===== src/rtl/avalon_arbiter.sv =====
// Two-requester round-robin arbiter bridging 16-bit word requests onto a
// 32-bit Avalon-MM master port, one transfer at a time (IDLE -> BUS -> DONE).
module avalon_arbiter #(
  parameter logic [15:0] MEM_END_WORD_ADDR = 16'h0080,
  parameter int unsigned BYTE_PER_WORD     = 4
) (
  input  logic        Clock,
  input  logic        Reset,
  input  logic        R0_req,
  input  logic        R1_req,
  input  logic        R0_W,
  input  logic        R1_W,
  input  logic [15:0] R0_ADDR,
  input  logic [15:0] R1_ADDR,
  input  logic [15:0] R0_DOUT,
  input  logic [15:0] R1_DOUT,
  output logic        R0_ack,
  output logic        R1_ack,
  output logic [15:0] R0_DIN,
  output logic [15:0] R1_DIN,
  output logic        grant,
  input  logic        avalon_wait_request,
  input  logic [31:0] avalon_readdata,
  output logic        avalon_read,
  output logic        avalon_write,
  output logic [31:0] avalon_address,
  output logic [31:0] avalon_writedata,
  output logic [3:0]  avalon_byteenable
);

  typedef enum logic [1:0] {
    IDLE = 2'd0,
    BUS  = 2'd1,
    DONE = 2'd2
  } state_t;

  state_t      state_q, state_d;
  logic        w_q, w_d;
  logic [15:0] addr_q, addr_d;
  logic [15:0] data_q, data_d;
  logic        grant_q, grant_d;
  logic        last_q, last_d;
  logic [15:0] din0_q, din0_d;
  logic [15:0] din1_q, din1_d;
  logic        ack0_q, ack0_d;
  logic        ack1_q, ack1_d;
  logic        rd_q, rd_d;
  logic        wr_q, wr_d;
  logic [3:0]  be_q, be_d;
  logic        win_s;
  logic        win_w_s;

  // Low word addresses are scaled to byte addresses; the rest pass through.
  function automatic logic [15:0] byte_addr(input logic [15:0] a);
    logic [31:0] prod;
    prod = 32'(a) * 32'(BYTE_PER_WORD);
    if (a <= MEM_END_WORD_ADDR) begin
      byte_addr = prod[15:0];
    end else begin
      byte_addr = a;
    end
  endfunction

  // Winner selection: a lone requester wins, contention goes to the one not served last.
  always_comb begin
    win_s   = 1'b0;
    win_w_s = R0_W;
    if (R0_req && R1_req) begin
      win_s = ~last_q;
    end else begin
      win_s = R1_req;
    end
    win_w_s = win_s ? R1_W : R0_W;
  end

  // Next-state and registered-output logic for the transfer FSM.
  always_comb begin
    state_d = state_q;
    w_d     = w_q;
    addr_d  = addr_q;
    data_d  = data_q;
    grant_d = grant_q;
    last_d  = last_q;
    din0_d  = din0_q;
    din1_d  = din1_q;
    ack0_d  = 1'b0;
    ack1_d  = 1'b0;
    rd_d    = 1'b0;
    wr_d    = 1'b0;
    be_d    = 4'b0000;
    case (state_q)
      IDLE: begin
        if (R0_req || R1_req) begin
          state_d = BUS;
          grant_d = win_s;
          last_d  = win_s;
          w_d     = win_w_s;
          addr_d  = byte_addr(win_s ? R1_ADDR : R0_ADDR);
          data_d  = win_s ? R1_DOUT : R0_DOUT;
          rd_d    = ~win_w_s;
          wr_d    = win_w_s;
          be_d    = 4'b0011;
        end else begin
          state_d = IDLE;
        end
      end
      BUS: begin
        if (avalon_wait_request) begin
          state_d = BUS;
          rd_d    = ~w_q;
          wr_d    = w_q;
          be_d    = 4'b0011;
        end else begin
          state_d = DONE;
          ack0_d  = ~grant_q;
          ack1_d  = grant_q;
          if (!w_q && grant_q) begin
            din1_d = avalon_readdata[15:0];
          end else if (!w_q) begin
            din0_d = avalon_readdata[15:0];
          end else begin
            din0_d = din0_q;
          end
        end
      end
      DONE: begin
        state_d = IDLE;
      end
      default: begin
        state_d = IDLE;
      end
    endcase
  end

  // State and output registers; last_q resets to 1 so R0 wins the first contention.
  always_ff @(posedge Clock) begin
    if (Reset) begin
      state_q <= IDLE;
      w_q     <= 1'b0;
      addr_q  <= 16'h0000;
      data_q  <= 16'h0000;
      grant_q <= 1'b0;
      last_q  <= 1'b1;
      din0_q  <= 16'h0000;
      din1_q  <= 16'h0000;
      ack0_q  <= 1'b0;
      ack1_q  <= 1'b0;
      rd_q    <= 1'b0;
      wr_q    <= 1'b0;
      be_q    <= 4'b0000;
    end else begin
      state_q <= state_d;
      w_q     <= w_d;
      addr_q  <= addr_d;
      data_q  <= data_d;
      grant_q <= grant_d;
      last_q  <= last_d;
      din0_q  <= din0_d;
      din1_q  <= din1_d;
      ack0_q  <= ack0_d;
      ack1_q  <= ack1_d;
      rd_q    <= rd_d;
      wr_q    <= wr_d;
      be_q    <= be_d;
    end
  end

  assign R0_ack            = ack0_q;
  assign R1_ack            = ack1_q;
  assign R0_DIN            = din0_q;
  assign R1_DIN            = din1_q;
  assign grant             = grant_q;
  assign avalon_read       = rd_q;
  assign avalon_write      = wr_q;
  assign avalon_byteenable = be_q;
  assign avalon_address    = {16'h0000, addr_q};
  assign avalon_writedata  = {16'h0000, data_q};

endmodule


===== config.mk =====
export PLATFORM = asap7
export DESIGN_NAME = avalon_arbiter
export DESIGN_NICKNAME = d
export VERILOG_FILES = /design/src/rtl/avalon_arbiter.sv
export SDC_FILE = /design/constraint.sdc
export NUM_CORES = 1
export LEC_CHECK = 0
export BUFFER_PORTS_ARGS = -buffer_cell BUFx4_ASAP7_75t_R
export CAP_MARGIN = 20
export CORE_MARGIN = 1
export CORE_UTILIZATION = 49
export CORNER = WC
export DETAILED_ROUTE_END_ITERATION = 10
export PLACE_DENSITY = 0.82
export SYNTH_ARGS = -nofsm -noshare
export SYNTH_HDL_FRONTEND = slang
export SYNTH_SLANG_ARGS = --single-unit

===== constraint.sdc =====
# times in ps, capacitances in fF
create_clock -name Clock -period 430 [get_ports Clock]
set_input_delay 43 -clock Clock [delete_from_list [all_inputs] [get_ports Clock]]
set_output_delay 43 -clock Clock [all_outputs]
set_load 2 [all_outputs]

==> flow_metrics.py, run 1 <==
metrics = {
    "cts": {
        "postCtsSetupBuffers": 0,
        "cts_hold_buffers": 1,
        "clk_pin_slew_worst_paths_ps": 37,
        "htreeDepth": 3,
        "cts_made_buffers": 9,
        "cts_sinks": 73,
        "cts_resized": 0,
        "cts_buffer_depth": 2,
        "insertion_delay_ps": 91,
        "cts_tree": "built",
        "cts-root-buf": "BUFx4",
    },
    "place": {
        "placed_area_sq_um": 72.07,
        "place_congestion": 0.5520,
        "dp_hpwl_microns": 983.9,
        "numPortBuffers": 157,
    },
    "pwr": {
        "power_density_nw_per_um2": 6035,
        "power_leakage_nw": 1073,
        "ir_drop_mv": 4.216,
        "combPwrFrac": 0.269,
        "switching_share": 0.2613,
        "clockPowerShare": 0.323,
        "seqPwrFrac": 0.408,
        "finalPower_mw": 0.4507,
        "internal-power_mw": 0.3318,
        "p_sw_mw": 0.1178,
    },
    "floorplan": {
        "die_w_microns": 13.09,
        "core-area_sq_um": 119.0,
        "initial_utilization": 0.5066,
        "ios": 208,
        "fp.dieH_microns": 13.09,
        "die_area_sq_um": 171.3,
        "num_rows": 40,
    },
    "logic_synthesis": {
        "post-synth-top-area-cell": "DFFHQNx1",
        "avgSynthCellArea_sq_um": 0.1127,
        "synth-seq-cells": 73,
        "synth.distinct_cells": 27,
        "yosysWarnings": 1,
        "synthTopCellsByCount": "95 x BUFx2, 77 x INVx1, 73 x DFFHQNx1, 62 x OA211x2, 54 x AND2x2",
        "synth_top_area_frac": 0.3532,
        "synth_cells": 535,
        "yosys_most_used_dff": "DFFHQNx1",
        "async_reset_ff_frac": 0,
        "syn_area_sq_um": 60.27,
        "post-synth-top-count-cell": "BUFx2",
        "yosysSeqAreaShare": 0.3532,
        "synth_area_leaders": "DFFHQNx1 35%, OA211x2 12%, BUFx2 11%, AND2x2 7.8%, NAND2x1 6.2%",
    },
    "worst_setup_path": {
        "cpPeakStageDelay_ps": 101,
        "crit_path_start_kind": "register",
        "arrival_ps": 490,
        "crit_family": "compound AO/OA/AOI/OAI gates",
        "crit_buf_inv": 2,
        "r2r_cells": 7,
        "crit_required_ps": 506,
        "crit_chain": "OAI21x1, BUFx6f, BUFx3, AND2x2, OA21x2, AND3x1, AO221x2",
        "cp_max_fo": 20,
        "crit_type": "reg -> reg",
        "cp-end-kind": "register",
        "critPathSlowestCell": "DFFHQNx1",
        "critical_path_depth": 7,
    },
    "detailed_routing": {
        "wl_per_cell_microns": 1.790,
        "wirelength_microns": 1280,
        "dr_wl_m3_microns": 562,
        "route.m4.wl_microns": 177,
        "via_per_inst": 6.218,
        "drtAntennaViolNets": 0,
        "drt_iter0_markers": 62,
        "drc": 0,
        "vias": 4446,
        "wl_m2_microns": 444,
        "dr.pass1.iters": 4,
    },
    "job": {
        "drv_cap": 0,
    },
    "sta": {
        "relSlewSlack": 0.6256,
        "finalSetupViolCount": 0,
        "fin_crit_ps": 414.5,
        "worstMarginPinSlew_ps": 119.8,
        "hold_viol": 0,
        "drv_slew": 0,
        "fin_skew_ps": 5.707,
        "fmax_mhz": 2413,
        "period_share": 0.9640,
        "final.setup.tns_ps": 0,
        "rsz0062_at_grt": "false",
    },
    "final_layout": {
        "final_nets": 733,
        "design_area_sq_um": 74.68,
        "fillers": 627,
        "ff_latch_area_sq_um": 21.29,
        "multi_input_area_sq_um": 26.14,
        "num_antenna_cells": 0,
        "layout-drive-gt1-share": 0.5134,
        "utilization": 0.6277,
        "area.growth.synth_to_final_pct": 23.90,
    },
    "grt": {
        "grt_max_degree": 62,
        "grt_usage": 0.09157,
        "gr-total-overflow": 0,
        "first_global_vias": 4479,
        "grt_pass1_wl_microns": 2026,
    },
    "worst_hold_path": {
        "hp-class": "in -> reg",
        "hold_path_depth": 2,
    },
    "outcome": {
        "run_status": "completed",
    },
}
[path summary, 6_finish.rpt]
check	start	to	slack, ps
max	last_q$_SDFFE_PP1P_	addr_q[5]$_SDFFE_PP0P_	15
min	avalon_readdata[7]	R1_DIN[7]$_SDFFE_PP0P_	10
max reg2reg	last_q$_SDFFE_PP1P_	addr_q[5]$_SDFFE_PP0P_	15
min reg2reg	w_q$_SDFFE_PP0P_	w_q$_SDFFE_PP0P_	94
[layer usage]
layer,GRT usage,vias up,share of wire
M7,0,-,0
M6,0,0,0
M5,0.04697,0,0.076
M4,0.04715,108,0.14
M3,0.1672,327,0.44
M2,0.1932,2210,0.35
M1,-,1801,-
[through the flow]
stage,instances,hold WS [ps],setup WS (ps)
after detailed placement,698,92.55,14.18
after CTS,715,6.859,16.47
final,715,9.580,15.50
after global placement,698,90.94,18.52
after floorplan,568,40.26,28.72
after global routing,715,1.510,1.831
[power by group through the flow]
stage               clock, mW  combinational, mW  sequential [mW]
global route            0.152              0.127            0.184
CTS                     0.148              0.122            0.184
global placement            0              0.120            0.190
detailed placement          0              0.121            0.190
finish                  0.146              0.121            0.184
floorplan                   0             0.0897            0.189
[cell type report]
type                       instances  area share
clock inverter                     2    0.002929
multi-input combinational        263      0.3501
inverter                          78     0.04647
sequential                        73      0.2850
clock buffer                      14     0.03104
timing repair buffer             171      0.2333
tie                               34     0.01991
tap                               80     0.03124
[logic make-up after synthesis]
kind of cell	count (synthesis)	synth area share
buf+inv	198	0.2124
simple gates	152	0.2271
flops	73	0.3532
other cells	1	0.0007257
compound gates	111	0.2066
[cell usage in the layout (no fill, tap or decap), types with 3 or more instances in the layout]
| cell type | instances |
|---|---|
| NAND2x1 | 43 |
| OA21x2 | 11 |
| NOR2x1 | 15 |
| AND3x1 | 6 |
| AND2x2 | 54 |
| OR3x1 | 22 |
| AOI21x1 | 4 |
| BUFx3 | 3 |
| BUFx6f | 4 |
| DFFHQNx1 | 73 |
| AO21x1 | 22 |
| OA211x2 | 62 |
| INVx1 | 76 |
| AO32x1 | 3 |
| BUFx2 | 6 |
| TIELOx1 | 34 |
| BUFx4 | 166 |
| AO221x2 | 5 |
| OR4x1 | 5 |
[state kept, by name (all words and copies together), names as in the netlist]
register,flops
avalon_read,1
w_q,1
grant,1
state_q,2
R0_ack,1
addr_q,16
data_q,16
last_q,1
avalon_write,1
R0_DIN,16
R1_ack,1
R1_DIN,16
Note: power is estimated with default switching activity, not from simulation.
==> run 2: changes to the inputs <==
- HOLD_SLACK_MARGIN: default -> 15.0
==> flow_metrics.py, run 2 (same netlist as run 1, synthesis figures left out) <==
metrics = {
    "outcome": {
        "run_status": "completed",
    },
    "cts": {
        "insertion_delay_ps": 91,
        "postCtsSetupBuffers": 0,
        "clk_pin_slew_worst_paths_ps": 37,
        "cts_sinks": 73,
        "cts_made_buffers": 9,
        "cts_tree": "built",
        "cts-root-buf": "BUFx4",
        "cts_buffer_depth": 2,
        "htreeDepth": 3,
    },
    "final_layout": {
        "post_layout_nonfiller_instances": 734,
        "layout-drive-gt1-share": 0.5275,
        "area.growth.synth_to_final_pct": 26.20,
        "final_cell_mix": "166 x BUFx4, 76 x INVx1, 73 x DFFHQNx1",
        "num_antenna_cells": 0,
        "final_nets": 752,
        "mostFrequentLayoutCell": "BUFx4",
    },
    "detailed_routing": {
        "drt_iter0_markers": 60,
        "drc": 0,
        "wirelength_microns": 1315,
        "wl_per_cell_microns": 1.792,
        "drtAntennaViolNets": 0,
        "via_per_inst": 6.251,
        "dr.pass1.iters": 4,
        "vias": 4588,
    },
    "grt": {
        "gr-total-overflow": 0,
        "grt_pass1_wl_microns": 2077,
        "grt_usage": 0.09378,
        "grt_max_degree": 62,
        "first_global_vias": 4598,
    },
    "sta": {
        "setup_slack_ps": 15.71,
        "hold_viol": 0,
        "fin_crit_ps": 414.3,
        "fin_skew_ps": 5.829,
        "worstMarginPinSlew_ps": 120.3,
        "rsz0062_at_grt": "false",
        "drv_slew": 0,
        "final.setup.tns_ps": 0,
        "fmax_mhz": 2414,
        "relSlewSlack": 0.6241,
        "period_share": 0.9635,
        "finalSetupViolCount": 0,
    },
    "worst_hold_path": {
        "hp-class": "in -> reg",
        "holdCritStartpoint": "R0_ADDR[7]",
        "hold_path_depth": 4,
        "holdPathEnd": "addr_q[7]$_SDFFE_PP0P_",
    },
    "place": {
        "dp_hpwl_microns": 983.9,
        "dp_cells": 698,
        "place_congestion": 0.5520,
        "numPortBuffers": 157,
        "dp_slack_ps": 14.18,
    },
    "floorplan": {
        "initial_utilization": 0.5066,
        "die_area_sq_um": 171.3,
        "fp.dieH_microns": 13.09,
        "core-area_sq_um": 119.0,
        "num_rows": 40,
        "ios": 208,
        "die_w_microns": 13.09,
    },
    "worst_setup_path": {
        "arrival_ps": 490,
        "crit_type": "reg -> reg",
        "reg2reg_from": "last_q$_SDFFE_PP1P_",
        "crit_path_start_kind": "register",
        "r2r_setup_slack_ps": 16,
        "r2r-end": "addr_q[5]$_SDFFE_PP0P_",
        "cp_max_fo": 20,
        "r2r_cells": 7,
        "crit_required_ps": 506,
        "cp-end-kind": "register",
    },
    "pwr": {
        "switching_share": 0.2615,
        "internal-power_mw": 0.3336,
        "clockPowerShare": 0.321,
        "combPwrFrac": 0.273,
        "p_sw_mw": 0.1185,
        "seqPwrFrac": 0.406,
        "power_density_nw_per_um2": 5958,
        "power_leakage_nw": 1091,
        "ir_drop_mv": 4.262,
    },
    "job": {
        "drv_cap": 0,
    },
}
## run 2: cell types whose count changed in the layout (fill, tap and decap cells not counted), sizes merged
cell and change:
BUF +19
## run 2: power by group through the flow
| stage | combinational (mW) | sequential [mW] | clock (mW) |
|---|---|---|---|
| 5_1_grt | 0.130 | 0.184 | 0.152 |
| 4_1_cts | 0.124 | 0.184 | 0.148 |
| 3_5_place_dp | 0.121 | 0.190 | 0 |
| 6_report | 0.124 | 0.184 | 0.146 |
| 3_3_place_gp | 0.120 | 0.190 | 0 |
| 2_1_floorplan | 0.0897 | 0.189 | 0 |
## run 2: cell type report
type,count,area [sq um]
Sequential cell,73,21.29
Multi-Input combinational cell,263,26.14
Clock inverter,2,0.2187
Inverter,78,3.470
Timing Repair Buffer,190,18.81
Clock buffer,14,2.318
Tap cell,80,2.333
Fill cell,625,42.91
Tie cell,34,1.487
## run 2: routing by layer
metal  track usage  vias up  wire length, microns
M7               0        -                     0
M6               0        0                     0
M5         0.04648        0                    96
M4         0.04525      113                   172
M3          0.1749      348                   589
M2          0.1976     2288                   455
M1               -     1839                     -
## run 2: through the flow
step	power [mW]	util	hold slack [ps]	area (sq um)
global route	0.4663	0.6393	23.67	76.06
global placement	0.3101	0.6058	90.94	72.07
floorplan	0.2790	-	40.26	61.72
detailed placement	0.3111	0.6058	92.55	72.07
finish	0.4532	0.6393	27.35	76.06
CTS	0.4555	0.6393	25.51	76.06
## run 2: how the worst max path moves through the flow
| stage | to | cells past startpoint | startpoint |
|---|---|---|---|
| detailed placement | addr_q[5]$_SDFFE_PP0P_ | 7 | last_q$_SDFFE_PP1P_ |
| finish | addr_q[5]$_SDFFE_PP0P_ | 7 | last_q$_SDFFE_PP1P_ |
| floorplan | R1_DIN[13]$_SDFFE_PP0P_ | 7 | state_q[1]$_SDFF_PP0_ |
| global placement | addr_q[5]$_SDFFE_PP0P_ | 7 | last_q$_SDFFE_PP1P_ |
| global route | addr_q[5]$_SDFFE_PP0P_ | 7 | last_q$_SDFFE_PP1P_ |
| CTS | addr_q[5]$_SDFFE_PP0P_ | 7 | last_q$_SDFFE_PP1P_ |
## run 2: what timing repair did
action	in CTS	in global routing
resized for setup	0	0
endpoints found under the hold margin	38	0
hold buffers	20	0
## run 2: critical path, cell delays in order, from the launching register on
cell      delay [ps]
DFFHQNx1         101
OAI21x1           52
BUFx6f            46
BUFx3             53
AND2x2            44
OA21x2            33
AND3x1            36
AO221x2           31
==> run 3: changes to the inputs <==
- ABC_AREA: default -> 1
- CORE_MARGIN: 1 -> default
- CORE_UTILIZATION: 49 -> 50
- PLACE_DENSITY: 0.82 -> 0.83
==> flow_metrics.py, run 3 <==
metrics = {
    "sta": {
        "fin_crit_ps": 436.0,
        "relSlewSlack": 0.6358,
        "period_share": 1.014,
        "setup_slack_ps": -5.969,
        "finalSetupViolCount": 6,
        "hold_viol": 0,
        "fmax_mhz": 2294,
        "fin_skew_ps": 6.335,
        "drv_slew": 0,
        "rsz0062_at_grt": "true",
        "worstMarginPinSlew_ps": 116.5,
    },
    "final_layout": {
        "final_cell_mix": "166 x BUFx4, 99 x INVx1, 73 x DFFHQNx1",
        "num_antenna_cells": 0,
        "post_layout_nonfiller_instances": 790,
        "mostFrequentLayoutCell": "BUFx4",
        "area.growth.synth_to_final_pct": 29.79,
        "final_nets": 808,
        "design_area_sq_um": 80.18,
        "fillers": 650,
        "layout-drive-gt1-share": 0.4380,
    },
    "worst_setup_path": {
        "crit_path_start_kind": "register",
        "cp-end-kind": "register",
        "arrival_ps": 507,
        "crit_chain": "INVx1, NAND2x2, BUFx6f, AOI21x1, NOR2x2, NOR2x1, NAND2x1, OAI21x1, AND2x4, AOI21x1, AOI21x1",
        "cp_max_fo": 9,
        "cpMostUsedCell": "AOI21x1",
        "crit_type": "reg -> reg",
        "critPathSlowestCell": "DFFHQNx1",
        "cpPeakStageDelay_ps": 95,
        "crit_required_ps": 501,
    },
    "worst_hold_path": {
        "hp-class": "in -> reg",
    },
    "outcome": {
        "run_status": "finished, violations left",
        "violations": "negative setup slack",
    },
    "logic_synthesis": {
        "synth_cells": 561,
        "avgSynthCellArea_sq_um": 0.1101,
        "syn_area_sq_um": 61.78,
        "synth_top_area_frac": 0.3446,
        "synth-seq-cells": 73,
        "synthTopCellsByCount": "110 x BUFx2, 101 x INVx1, 73 x DFFHQNx1, 62 x NAND2x1, 51 x OA211x2",
        "yosysSeqAreaShare": 0.3446,
        "post-synth-top-count-cell": "BUFx2",
        "async_reset_ff_frac": 0,
        "synth_area_leaders": "DFFHQNx1 34%, BUFx2 13%, OA211x2 9.6%, NAND2x1 8.8%, INVx1 7.2%",
        "post-synth-top-area-cell": "DFFHQNx1",
        "yosys_most_used_dff": "DFFHQNx1",
        "yosysWarnings": 1,
        "synth.distinct_cells": 23,
    },
    "place": {
        "dp_slack_ps": -3.749,
        "placed_area_sq_um": 76.53,
        "dp_hpwl_microns": 1039,
        "dp_cells": 755,
        "place_congestion": 0.5475,
        "numPortBuffers": 157,
    },
    "grt": {
        "grt_pass1_wl_microns": 2176,
        "grt_usage": 0.09367,
        "first_global_vias": 4805,
        "gr-total-overflow": 0,
        "grt_max_degree": 33,
    },
    "cts": {
        "clk_pin_slew_worst_paths_ps": 39,
        "cts_made_buffers": 9,
        "cts_tree": "built",
        "cts-root-buf": "BUFx4",
        "htreeDepth": 3,
        "cts_sinks": 73,
        "insertion_delay_ps": 91,
        "cts_buffer_depth": 2,
    },
    "pwr": {
        "ir_drop_mv": 3.178,
        "power_leakage_nw": 1083,
        "power_density_nw_per_um2": 5523,
    },
    "detailed_routing": {
        "wirelength_microns": 1324,
        "drc": 0,
        "vias": 4813,
        "wl_per_cell_microns": 1.676,
        "via_per_inst": 6.092,
        "dr.pass1.iters": 3,
        "drtAntennaViolNets": 0,
        "drt_iter0_markers": 103,
    },
    "job": {
        "drv_cap": 0,
    },
    "floorplan": {
        "num_rows": 40,
        "ios": 208,
        "core-area_sq_um": 119.6,
        "die_area_sq_um": 172.0,
        "fp.dieH_microns": 13.12,
        "initial_utilization": 0.5167,
        "die_w_microns": 13.12,
    },
}
[run 3: repair_timing]
action                                 in CTS  in global routing
setup endpoints to repair                   6                 10
setup buffers                               0                  0
pin swaps                                   1                  0
endpoints found under the hold margin      34                  0
hold buffers                               19                  0
gates resized for setup                     0                  3
[run 3: path summary, 6_finish.rpt]
check | startpoint | end | cells after the start | slack (ps)
hold reg to reg | addr_q[9]$_SDFFE_PP0P_ | addr_q[9]$_SDFFE_PP0P_ | 2 | 99
hold / removal | avalon_wait_request | state_q[1]$_SDFF_PP0_ | 4 | 22
setup / recovery | last_q$_SDFFE_PP1P_ | addr_q[2]$_SDFFE_PP0P_ | 11 | -6
setup reg to reg | last_q$_SDFFE_PP1P_ | addr_q[2]$_SDFFE_PP0P_ | 11 | -6
[run 3: worst max-delay path, delay by kind of cell, from the launching register on]
kind            cells  cell delay, ps
buf+inv             2              71
simple gates        5             140
flops               1              95
compound gates      4             107
[run 3: where the power goes]
part,switching (mW),internal (mW)
sequential,0.00834,0.177
combinational,0.0663,0.0742
clock,0.0584,0.0571
[run 3: cell type report]
class,count,area (sq um),area share
tie,34,1.487,0.01855
timing repair buffer,216,21.07,0.2628
tap,80,2.333,0.02910
inverter,102,4.534,0.05656
multi-input combinational,269,27.34,0.3410
sequential,73,21.29,0.2655
clock buffer,12,1.545,0.01928
clock inverter,4,0.5832,0.007274
[run 3: cell families (layout without fill, tap and decap cells)]
group / Yosys count / after routing / share of synthesized area
AOI/OAI and AO/OA: 132 / 132 / 0.2308
buffers and inverters: 218 / 334 / 0.2150
DFF: 73 / 73 / 0.3446
other: 1 / 34 / 0.0007080
and+or+nand+nor: 137 / 137 / 0.2089
[run 3: stage by stage]
stage	hold slack, ps	utilization	total power [mW]	setup TNS (ps)
final	22.41	0.6706	0.4428	-23.71
after global routing	20.04	0.6706	0.4574	-173.3
after CTS	19.46	0.6695	0.4447	-22.26
after detailed placement	96.96	0.6401	0.3308	-13.08
after global placement	95.97	0.6401	0.3290	0
after floorplan	56.22	-	0.2898	-126.4
[run 3: metal layers]
layer / vias up / wire length (microns) / track usage
M1: 1931 / - / -
M3: 331 / 627 / 0.1830
M5: 0 / 94 / 0.04287
M4: 118 / 115 / 0.03638
M7: - / 0 / 0
M2: 2433 / 488 / 0.1973
M6: 0 / 0 / 0
